## config.mk

```make
export PLATFORM = asap7
export DESIGN_NAME = async_hs_tx_flat
export DESIGN_NICKNAME = d
export VERILOG_FILES = /design/src/rtl/async_hs_tx_if.sv /design/src/rtl/async_hs_tx.sv /design/src/flat_wrapper.sv
export SDC_FILE = /design/constraint.sdc
export NUM_CORES = 1
export LEC_CHECK = 0
export ABC_AREA = 1
export BUFFER_PORTS_ARGS = -buffer_cell BUFx2_ASAP7_75t_R
export CAP_MARGIN = 20
export CORE_AREA = 1.2 1.2 10.7 10.9
export CORNER = TC
export CTS_CLUSTER_DIAMETER = 15
export DETAILED_ROUTE_END_ITERATION = 8
export DIE_AREA = 0 0 11.9 12.1
export GPL_TIMING_DRIVEN = 0
export PLACE_DENSITY = 0.69
export SLEW_MARGIN = 10
export SYNTH_ARGS = -nofsm -noshare
export SYNTH_HDL_FRONTEND = slang
export SYNTH_SLANG_ARGS = --single-unit
```

## constraint.sdc

```tcl
# times in ps, capacitances in fF
create_clock -name clk -period 270 [get_ports clk]
set_input_delay 81 -clock clk [delete_from_list [all_inputs] [get_ports clk]]
set_output_delay 81 -clock clk [all_outputs]
set_load 5 [all_outputs]
```

## src/rtl/async_hs_tx_if.sv

```systemverilog
// Bundled-data transmit interface: upstream valid/ready word stream plus the
// 4-phase req/ack pair and bundled data toward the downstream C-element stage.
interface async_hs_tx_if #(
   parameter int unsigned DATA_W = 8
);
   logic              in_valid;
   logic              in_ready;
   logic [DATA_W-1:0] in_data;
   logic              req_out;
   logic [DATA_W-1:0] data_out;
   logic              ack_in;

   modport master (
      output in_valid, in_data, ack_in,
      input  in_ready, req_out, data_out
   );

   modport slave (
      input  in_valid, in_data, ack_in,
      output in_ready, req_out, data_out
   );
endinterface

```

## src/rtl/async_hs_tx.sv

```systemverilog
// FIFO-buffered 4-phase bundled-data transmitter with a synchronized ack,
// one-cycle data setup margin and a sticky ack-timeout flag.
module async_hs_tx #(
   parameter int unsigned DATA_W      = 8,
   parameter int unsigned DEPTH       = 4,
   parameter int unsigned SYNC_STAGES = 2,
   parameter int unsigned TIMEOUT     = 255
) (
   input  logic                     clk,
   input  logic                     rst_n,
   async_hs_tx_if.slave             bus,
   input  logic                     err_clr,
   output logic                     busy,
   output logic                     timeout_err,
   output logic [$clog2(DEPTH):0]   level
);

   localparam int unsigned PTR_W = $clog2(DEPTH);
   localparam int unsigned LVL_W = PTR_W + 1;
   localparam int unsigned CNT_W = $clog2(TIMEOUT + 1);
   localparam logic [CNT_W-1:0] CNT_MAX = CNT_W'(TIMEOUT);

   typedef enum logic [1:0] {StIdle, StSetup, StReqHi, StReqLo} state_e;

   state_e                   state_q, state_d;
   logic [DATA_W-1:0]        mem [DEPTH];
   logic [PTR_W-1:0]         wr_ptr_q, rd_ptr_q;
   logic [LVL_W-1:0]         level_q;
   logic [SYNC_STAGES-1:0]   sync_q;
   logic [CNT_W-1:0]         cnt_q, cnt_d;
   logic                     err_q, err_d;
   logic                     req_q, req_d;
   logic [DATA_W-1:0]        data_q, data_d;
   logic                     push, pop, ack_s, in_ready, timeout_hit;

   assign ack_s    = sync_q[SYNC_STAGES-1];
   assign in_ready = rst_n & (level_q < LVL_W'(DEPTH));
   assign push     = bus.in_valid & in_ready;

   always_ff @(posedge clk) begin
      if (push) mem[wr_ptr_q] <= bus.in_data;
   end

   always_ff @(posedge clk) begin
      if (!rst_n) begin
         wr_ptr_q <= '0;
         rd_ptr_q <= '0;
         level_q  <= '0;
      end else begin
         if (push) wr_ptr_q <= wr_ptr_q + PTR_W'(1);
         if (pop)  rd_ptr_q <= rd_ptr_q + PTR_W'(1);
         unique case ({push, pop})
            2'b10:   level_q <= level_q + LVL_W'(1);
            2'b01:   level_q <= level_q - LVL_W'(1);
            default: level_q <= level_q;
         endcase
      end
   end

   always_ff @(posedge clk) begin
      if (!rst_n) sync_q <= '0;
      else        sync_q <= {sync_q[SYNC_STAGES-2:0], bus.ack_in};
   end

   always_ff @(posedge clk) begin
      if (!rst_n) begin
         state_q <= StIdle;
         req_q   <= 1'b0;
         data_q  <= '0;
         cnt_q   <= '0;
         err_q   <= 1'b0;
      end else begin
         state_q <= state_d;
         req_q   <= req_d;
         data_q  <= data_d;
         cnt_q   <= cnt_d;
         err_q   <= err_d;
      end
   end

   always_comb begin
      state_d     = state_q;
      req_d       = req_q;
      data_d      = data_q;
      cnt_d       = cnt_q;
      pop         = 1'b0;
      timeout_hit = 1'b0;
      unique case (state_q)
         StIdle: begin
            // A high ack_s means the previous cycle (or pre-reset state) has
            // not returned to zero yet; never start a handshake on top of it.
            if (level_q != '0 && !ack_s) begin
               pop     = 1'b1;
               data_d  = mem[rd_ptr_q];
               state_d = StSetup;
            end
         end
         StSetup: begin
            req_d   = 1'b1;
            cnt_d   = '0;
            state_d = StReqHi;
         end
         StReqHi, StReqLo: begin
            if ((state_q == StReqHi) == ack_s) begin
               req_d   = 1'b0;
               cnt_d   = '0;
               state_d = (state_q == StReqHi) ? StReqLo : StIdle;
            end else if (cnt_q != CNT_MAX) begin
               cnt_d       = cnt_q + CNT_W'(1);
               timeout_hit = (cnt_q == CNT_MAX - CNT_W'(1));
            end
         end
         default: state_d = StIdle;
      endcase
      err_d = timeout_hit ? 1'b1 : (err_clr ? 1'b0 : err_q);
   end

   assign bus.in_ready = in_ready;
   assign bus.req_out  = req_q;
   assign bus.data_out = data_q;
   assign busy         = (state_q != StIdle) | (level_q != '0);
   assign timeout_err  = err_q;
   assign level        = level_q;

endmodule

```

## src/flat_wrapper.sv

```systemverilog
// flat-port wrapper written by rule: the top's interface ports become plain ports
module async_hs_tx_flat 
#(
   parameter int unsigned DATA_W      = 8,
   parameter int unsigned DEPTH       = 4,
   parameter int unsigned SYNC_STAGES = 2,
   parameter int unsigned TIMEOUT     = 255
)
  (clk, rst_n, err_clr, busy, timeout_err, level, bus_in_valid, bus_in_data, bus_ack_in, bus_in_ready, bus_req_out, bus_data_out);
  async_hs_tx_if #(.DATA_W(DATA_W)) bus_i ();
  input  logic clk;
  input  logic rst_n;
  input  logic err_clr;
  output logic busy;
  output logic timeout_err;
  output logic [$clog2(DEPTH):0] level;
  input wire logic [$bits(bus_i.in_valid)-1:0] bus_in_valid;
  input wire logic [$bits(bus_i.in_data)-1:0] bus_in_data;
  input wire logic [$bits(bus_i.ack_in)-1:0] bus_ack_in;
  output wire logic [$bits(bus_i.in_ready)-1:0] bus_in_ready;
  output wire logic [$bits(bus_i.req_out)-1:0] bus_req_out;
  output wire logic [$bits(bus_i.data_out)-1:0] bus_data_out;
  assign bus_i.in_valid = bus_in_valid;
  assign bus_i.in_data = bus_in_data;
  assign bus_i.ack_in = bus_ack_in;
  assign bus_in_ready = bus_i.in_ready;
  assign bus_req_out = bus_i.req_out;
  assign bus_data_out = bus_i.data_out;
  async_hs_tx #(.DATA_W(DATA_W), .DEPTH(DEPTH), .SYNC_STAGES(SYNC_STAGES), .TIMEOUT(TIMEOUT)) u_core (.clk(clk), .rst_n(rst_n), .bus(bus_i), .err_clr(err_clr), .busy(busy), .timeout_err(timeout_err), .level(level));
endmodule
```

==> metrics.md, run 1 <==
| Metric | Value |
|---|---|
| First-pass GRT wire length | around 1.2 mm |
| Setup CP Type | flip-flop to output port |
| Routed WL | 705 um |
| Initial Util | between 40% and 50% |
| Min Tclk post-route | 290 ps |
| DRT Pass-1 Iters | 2 |
| Synth Warn # | 1 |
| Total GRT Usage | 6.29% |
| Setup TNS | -40.9 ps |
| GPL Wtd Cong | approximately 0.52 |
| CP arrival | approximately 210 ps |
| # fillers | 471 |
| Worst slew pin tran | 115 ps |
| DR vias/cell | slightly below 6 |
| Critical Path RT | between 150 and 200 ps |
| CP Max Fanout | 2 |
| Post-DP HPWL | between 500 and 600 um |
| Die H | between 10 and 15 um |
| Antenna diode count | 0 |
| WL/cell | about 1.5 um |
| Flops & latches, synth | 61 |
| Clk_skew | 5.91 ps |
| Setup WS post-layout | -20.2 ps |
| Leakage | around 46 nW |
| Gr ovfl total | 0 |
| Worst skew pair latency | approximately 63 ps |
| Number of I/O pins | 28 |
| Final cycle utilization of the critical path | 107% |
| Min-delay worst type | input pin to flip-flop |
| CP cell instances | NAND3x2, INVx2, NAND2x1, BUFx3 |
| CTS max path bufs | 2 |
| Max-cap violation count | 0 |
| Rows | 35 |
| # clock sinks | just over 60 |
| Synth cell types | 29 |
| Failing checks | setup timing |
| CTS H-tree lvls | 3 |
| Area of the multi-input gates | roughly 23 um2 |
| Clk pin slew, worst setup/hold paths | roughly 33 ps |
| Inserted Clock Buffers | 9 |
| Synth top area cells | DFFHQNx1 41%, NAND2x1 12%, OA21x2 11% |
| Die X | about 12 um |
| Synthesized area per cell | roughly 0.13 um2 |
| RSZ-0062 raised after global routing | true |
| Nets@finish | slightly above 400 |
| Syn nets | ~350 |
| Post-route ant nets | 0 |
| Post-synthesis cell count | 336 |
| Final Max Tran Viols | 0 |
| Die area | about 140 um2 |
| CP startpoint kind | flip-flop |
| Area Growth Syn to Fin | 18.3% |
| CTS tree | done |
| Core outline area | between 80 and 90 um2 |
| Root buffer cell | BUFx2 |
| Outcome | finished with violations |
| Share of cells above drive strength 1 | 37.9% |
| Peak supply drop | between 6 and 7 mV |
| Pin count of the biggest net entering global routing | 18 |
| Remaining DRCs | 0 |
| Reg area | between 15 and 20 um2 |
| Final Hold Viols | 0 |
| Yosys top cell area share | between 40% and 50% |
| Port bufs | 27 |
| Crit path largest cell delay | between 70 and 80 ps |
| Max Clock Freq | between 3 and 4 GHz |
| Seq/Total Area, Yosys | approximately 40% |
| Relative slew slack | about 64% |
| Synthesized area | between 40 and 50 um2 |
| Area leader, netlist | DFFHQNx1 |
| Setup slack at placement | -13.4 ps |
| Initial DRC count | 27 |
| Vias in the first global route | 2,588 |
| Final setup vio count | 5 |
| Worst Setup End Kind | output port |
| Hold buffer count at CTS | 0 |
| Crit-path slowest cell | DFFHQNx2 |
| PD cells | around 22,000 mW/mm2 |
| Vias | approximately 2,700 |
## cell families (layout without fill, tap and decap cells)
kind of cell / after synthesis / count (layout) / synth area share (%)
and+or+nand+nor: 133 / 133 / 28.9
DFF: 61 / 61 / 40.8
buffers and inverters: 50 / 112 / 6.96
AOI/OAI and AO/OA: 89 / 89 / 22.2
xor gates and xnor gates: 3 / 3 / 1.10
## path summary, 6_finish.rpt
| kind | start | endpoint | slack [ps] | depth (start not counted) |
|---|---|---|---|---|
| setup / recovery | u_core.level[1] | busy | -20 | 4 |
| hold / removal | bus_ack_in | u_core.sync_q[0] | 33 | 2 |
| setup reg to reg | u_core.level[2] | u_core.mem[0][5] | 8 | 7 |
| hold reg to reg | u_core.sync_q[0] | u_core.sync_q[1] | 48 | 1 |
## worst max-delay path: cells and delay by family, from the launching register on
kind          cells  cell delay (ps)
flops             1               74
simple gates      2               37
buf+inv           2               34
## synthesized netlist by cell type (all sizes together)
cell,count
NAND3,6
OAI22,1
XOR2,3
AOI211,2
OR3,5
BUF,14
AND3,5
OAI21,14
AND4,1
AO21,6
AOI21,20
OA21,46
INV,36
NOR2,47
DFFHQN,61
OR2,2
NAND2,63
AND2,4
## per-stage QoR
step / total power [mW] / area (um2) / hold slack, ps / std cells / utilization, %
2_1_floorplan: 0.810 / 43.6 / 48.9 / 336 / -
3_3_place_gp: 0.878 / 47.6 / 49.9 / 433 / 53.3
3_5_place_dp: 0.881 / 47.6 / 49.5 / 433 / 53.3
4_1_cts: 1.11 / 50.7 / 31.2 / 457 / 56.8
5_1_grt: 1.19 / 51.6 / 26.9 / 468 / 57.7
6_report: 1.15 / 51.6 / 32.5 / 468 / 57.7
## sequential cells by signal (all words and copies together), names as in the netlist
signal               cells
u_core.level             3
u_core.cnt_q             8
u_core.timeout_err       1
u_core.mem              32
u_core.bus.req_out       1
u_core.wr_ptr_q          2
u_core.bus.data_out      8
u_core.state_q           2
u_core.sync_q            2
u_core.rd_ptr_q          2
## where the power goes
| group | switching [mW] | leakage [nW] | total (mW) | internal [mW] |
|---|---|---|---|---|
| Sequential | 0.0413 | 13.8 | 0.414 | 0.373 |
| Clock | 0.103 | 1.96 | 0.193 | 0.0901 |
| Combinational | 0.300 | 30.6 | 0.545 | 0.245 |
## area by class of cell
cell class	count	area share, %
plain buffers	10	1.84
inverters	36	3.70
well taps	70	3.96
clock buffers	12	2.57
flip-flops and latches	61	34.6
repair buffers	50	8.43
multi-input cells	225	44.3
clock inverters	4	0.622
## routing by layer
metal	GRT usage (%)	routed length (um)	share of wire (%)	vias up
M7	0	0	0	-
M6	0	0	0	0
M5	1.35	14	2.0	0
M4	2.89	48	6.8	23
M3	13.2	362	51	74
M2	13.1	280	40	1418
M1	-	-	-	1183
## repair_timing
| item | in CTS | in global routing |
|---|---|---|
| gates resized for setup | 32 | 1 |
| setup buffers | 12 | 13 |
| setup endpoints to repair | 12 | 8 |
| pin swaps | 2 | 3 |
| cloned | 0 | 0 |
## placed cells by master, fill, tap and decap left out, types with 4 or more instances in the layout
cell and count:
NOR2x1 46, AO21x1 6, INVx1 27, NAND2x1 60, DFFHQNx2 4, OR3x1 5
INVx3 5, BUFx3 27, OAI21x1 14, BUFx6f 6, DFFHQNx1 57, AND3x1 4
OA21x2 46, AOI21x1 20, NAND3x1 4, BUFx2 34
(Power assumes the default switching activity.)
==> run 2, diff against run 1 <==
- CORE_AREA: 1.2 1.2 10.7 10.9 -> 1.2 1.2 13.4 13.6
- DIE_AREA: 0 0 11.9 12.1 -> 0 0 14.6 14.8
- PLACE_DENSITY: 0.69 -> default
==> metrics.md, run 2 (synthesis results as in run 1) <==
| Metric | Value |
|---|---|
| Outcome | finished with violations |
| Failing checks | setup timing |
| Peak supply drop | approximately 4.2 mV |
| CP cell instances | NAND3x2, INVx2, NAND2x1, BUFx3 |
| Crit-path leading delay family | flip-flops |
| Crit-path slowest cell | DFFHQNx2 |
| Post-DP HPWL | 545 um |
| Share of cells above drive strength 1 | approximately 38% |
| Hold buffer count at CTS | 0 |
| Routed WL | 712 um |
| Worst skew pair latency | 62 ps |
| CTS tree | done |
| Clk pin slew, worst setup/hold paths | ~21 ps |
| Worst Setup End Kind | output port |
| Commonest non-fill, non-tap cell in the layout | NAND2x1 |
| Final Hold Viols | 0 |
| Hold path cells | 2 |
| PD cells | approximately 23,000 mW/mm2 |
| GPL Wtd Cong | 0.488 |
| Hold_sp | bus_ack_in |
| Rows | 45 |
| Inserted Clock Buffers | 9 |
| Remaining DRCs | 0 |
| CP startpoint kind | flip-flop |
| Flop-to-flop setup slack | roughly 14 ps |
| Relative slew slack | about 65% |
| Setup WS post-layout | -13.3 ps |
| Initial DRC count | 37 |
| Buffers & Inverters on Critical Path | 2 |
| Die H | approximately 15 um |
| Number of I/O pins | 28 |
| Placed Area | a little under 50 um2 |
| # clock sinks | 61 |
| CP arrival | 202 ps |
| Gr ovfl total | 0 |
| Final Max Tran Viols | 0 |
| Die area | approximately 220 um2 |
| CTS H-tree lvls | 3 |
| Setup CP Type | flip-flop to output port |
| Hold slack | about 37 ps |
| RSZ-0062 raised after global routing | true |
| Critical Path RT | 189 ps |
| Nets@finish | between 400 and 500 |
| Vias | approximately 2,700 |
| Worst slew pin tran | approximately 110 ps |
| Final cycle utilization of the critical path | 105% |
| Max-cap violation count | 0 |
| Most frequent cells in the layout | 60 x NAND2x1, 57 x DFFHQNx1, 46 x NOR2x1, 46 x OA21x2, 27 x INVx1 |
| Total GRT Usage | 4.53% |
| CTS max path bufs | 2 |
| DRT Pass-1 Iters | 2 |
| Setup TNS | -23.2 ps |
| Max Clock Freq | 3.53 GHz |
| Most flops, register | u_core.mem |
| Root buffer cell | BUFx4 |
| Hold Crit Endpoint | u_core.sync_q[0] |
| R2R depth | 7 |
| Min-delay worst type | input pin to flip-flop |
| Final Cell Area | approximately 52 um2 |
| Antenna diode count | 0 |
| Clk_skew | between 4 and 5 ps |
| Crit path largest cell delay | 69 ps |
| RR Startpoint | u_core.level[2] |
| WL/cell | around 1.5 um |
| Post-route ant nets | 0 |
| Area Growth Syn to Fin | 20.2% |
| Die X | ~15 um |
| Core outline area | about 150 um2 |
| Leakage | 46.9 nW |
| First-pass GRT wire length | 1.24 mm |
| Initial Util | between 20 and 30% |
| Max FFs per register | 32 |
| Final setup vio count | 2 |
| Finished Core Util | between 30% and 40% |
| DR vias/cell | ~5.5 |
| Power consumption | between 1 and 1.5 mW |
| CP Max Fanout | 2 |
| Vias in the first global route | 2,704 |
| Worst r2r dst | u_core.mem[3][2] |
| Pin count of the biggest net entering global routing | 12 |
| Min Tclk post-route | between 200 and 300 ps |
| Port bufs | 27 |
-- run 2: changes by cell type in the layout (fill, tap and decap cells not counted) --
cell | before | now
BUFx3 | 27 | 26
BUFx4f | 3 | 0
BUFx2 | 34 | 26
INVx3 | 5 | 4
BUFx10 | 0 | 2
BUFx4 | 0 | 9
INVx5 | 1 | 0
INVx6 | 0 | 1
-- run 2: worst max path at each step --
stage                           start                 end  slack, ps  cells after the start
detailed placement              rst_n    u_core.mem[3][6]        -11                      7
CTS                   u_core.level[0]                busy        -19                      4
floorplan           u_core.state_q[1]  u_core.rd_ptr_q[0]         19                      6
global route          u_core.level[1]                busy        -24                      4
global placement                rst_n    u_core.mem[3][6]         -9                      7
finish                u_core.level[1]                busy        -13                      4
-- run 2: power breakdown --
part           leakage (nW)  switching, mW  total [mW]  internal, mW
clock network          2.78          0.104       0.240         0.136
registers              13.8         0.0415       0.415         0.374
logic                  30.4          0.293       0.528         0.235
total                  46.9          0.439        1.18         0.745
-- run 2: final cells by class --
type / count / area (um2)
Buffer: 10 / 0.919
Timing Repair Buffer: 48 / 4.17
Inverter: 36 / 1.91
Multi-Input combinational cell: 225 / 22.8
Clock inverter: 3 / 0.262
Fill cell: 719 / 95.2
Clock buffer: 13 / 1.84
Tap cell: 90 / 2.62
Sequential cell: 61 / 17.8
-- run 2: per-layer routing --
metal	wire length (um)	vias up	global-route usage (%)
M5	17	0	1.40
M2	318	1400	9.87
M1	-	1179	-
M3	333	67	8.86
M6	0	0	0
M4	42	22	1.89
M7	0	-	0
-- run 2: repair_timing --
item | CTS | global route
pin swaps | 2 | 2
gates cloned | 0 | 0
endpoints found under the setup margin | 5 | 15
setup buffers | 12 | 11
gates resized for setup | 32 | 4
-- run 2: through the flow --
step                      std cells  setup WS (ps)
after global routing            486          -23.9
after CTS                       481          -18.9
after detailed placement        453          -11.3
after global placement          453          -9.37
final                           486          -13.3
after floorplan                 336           18.8
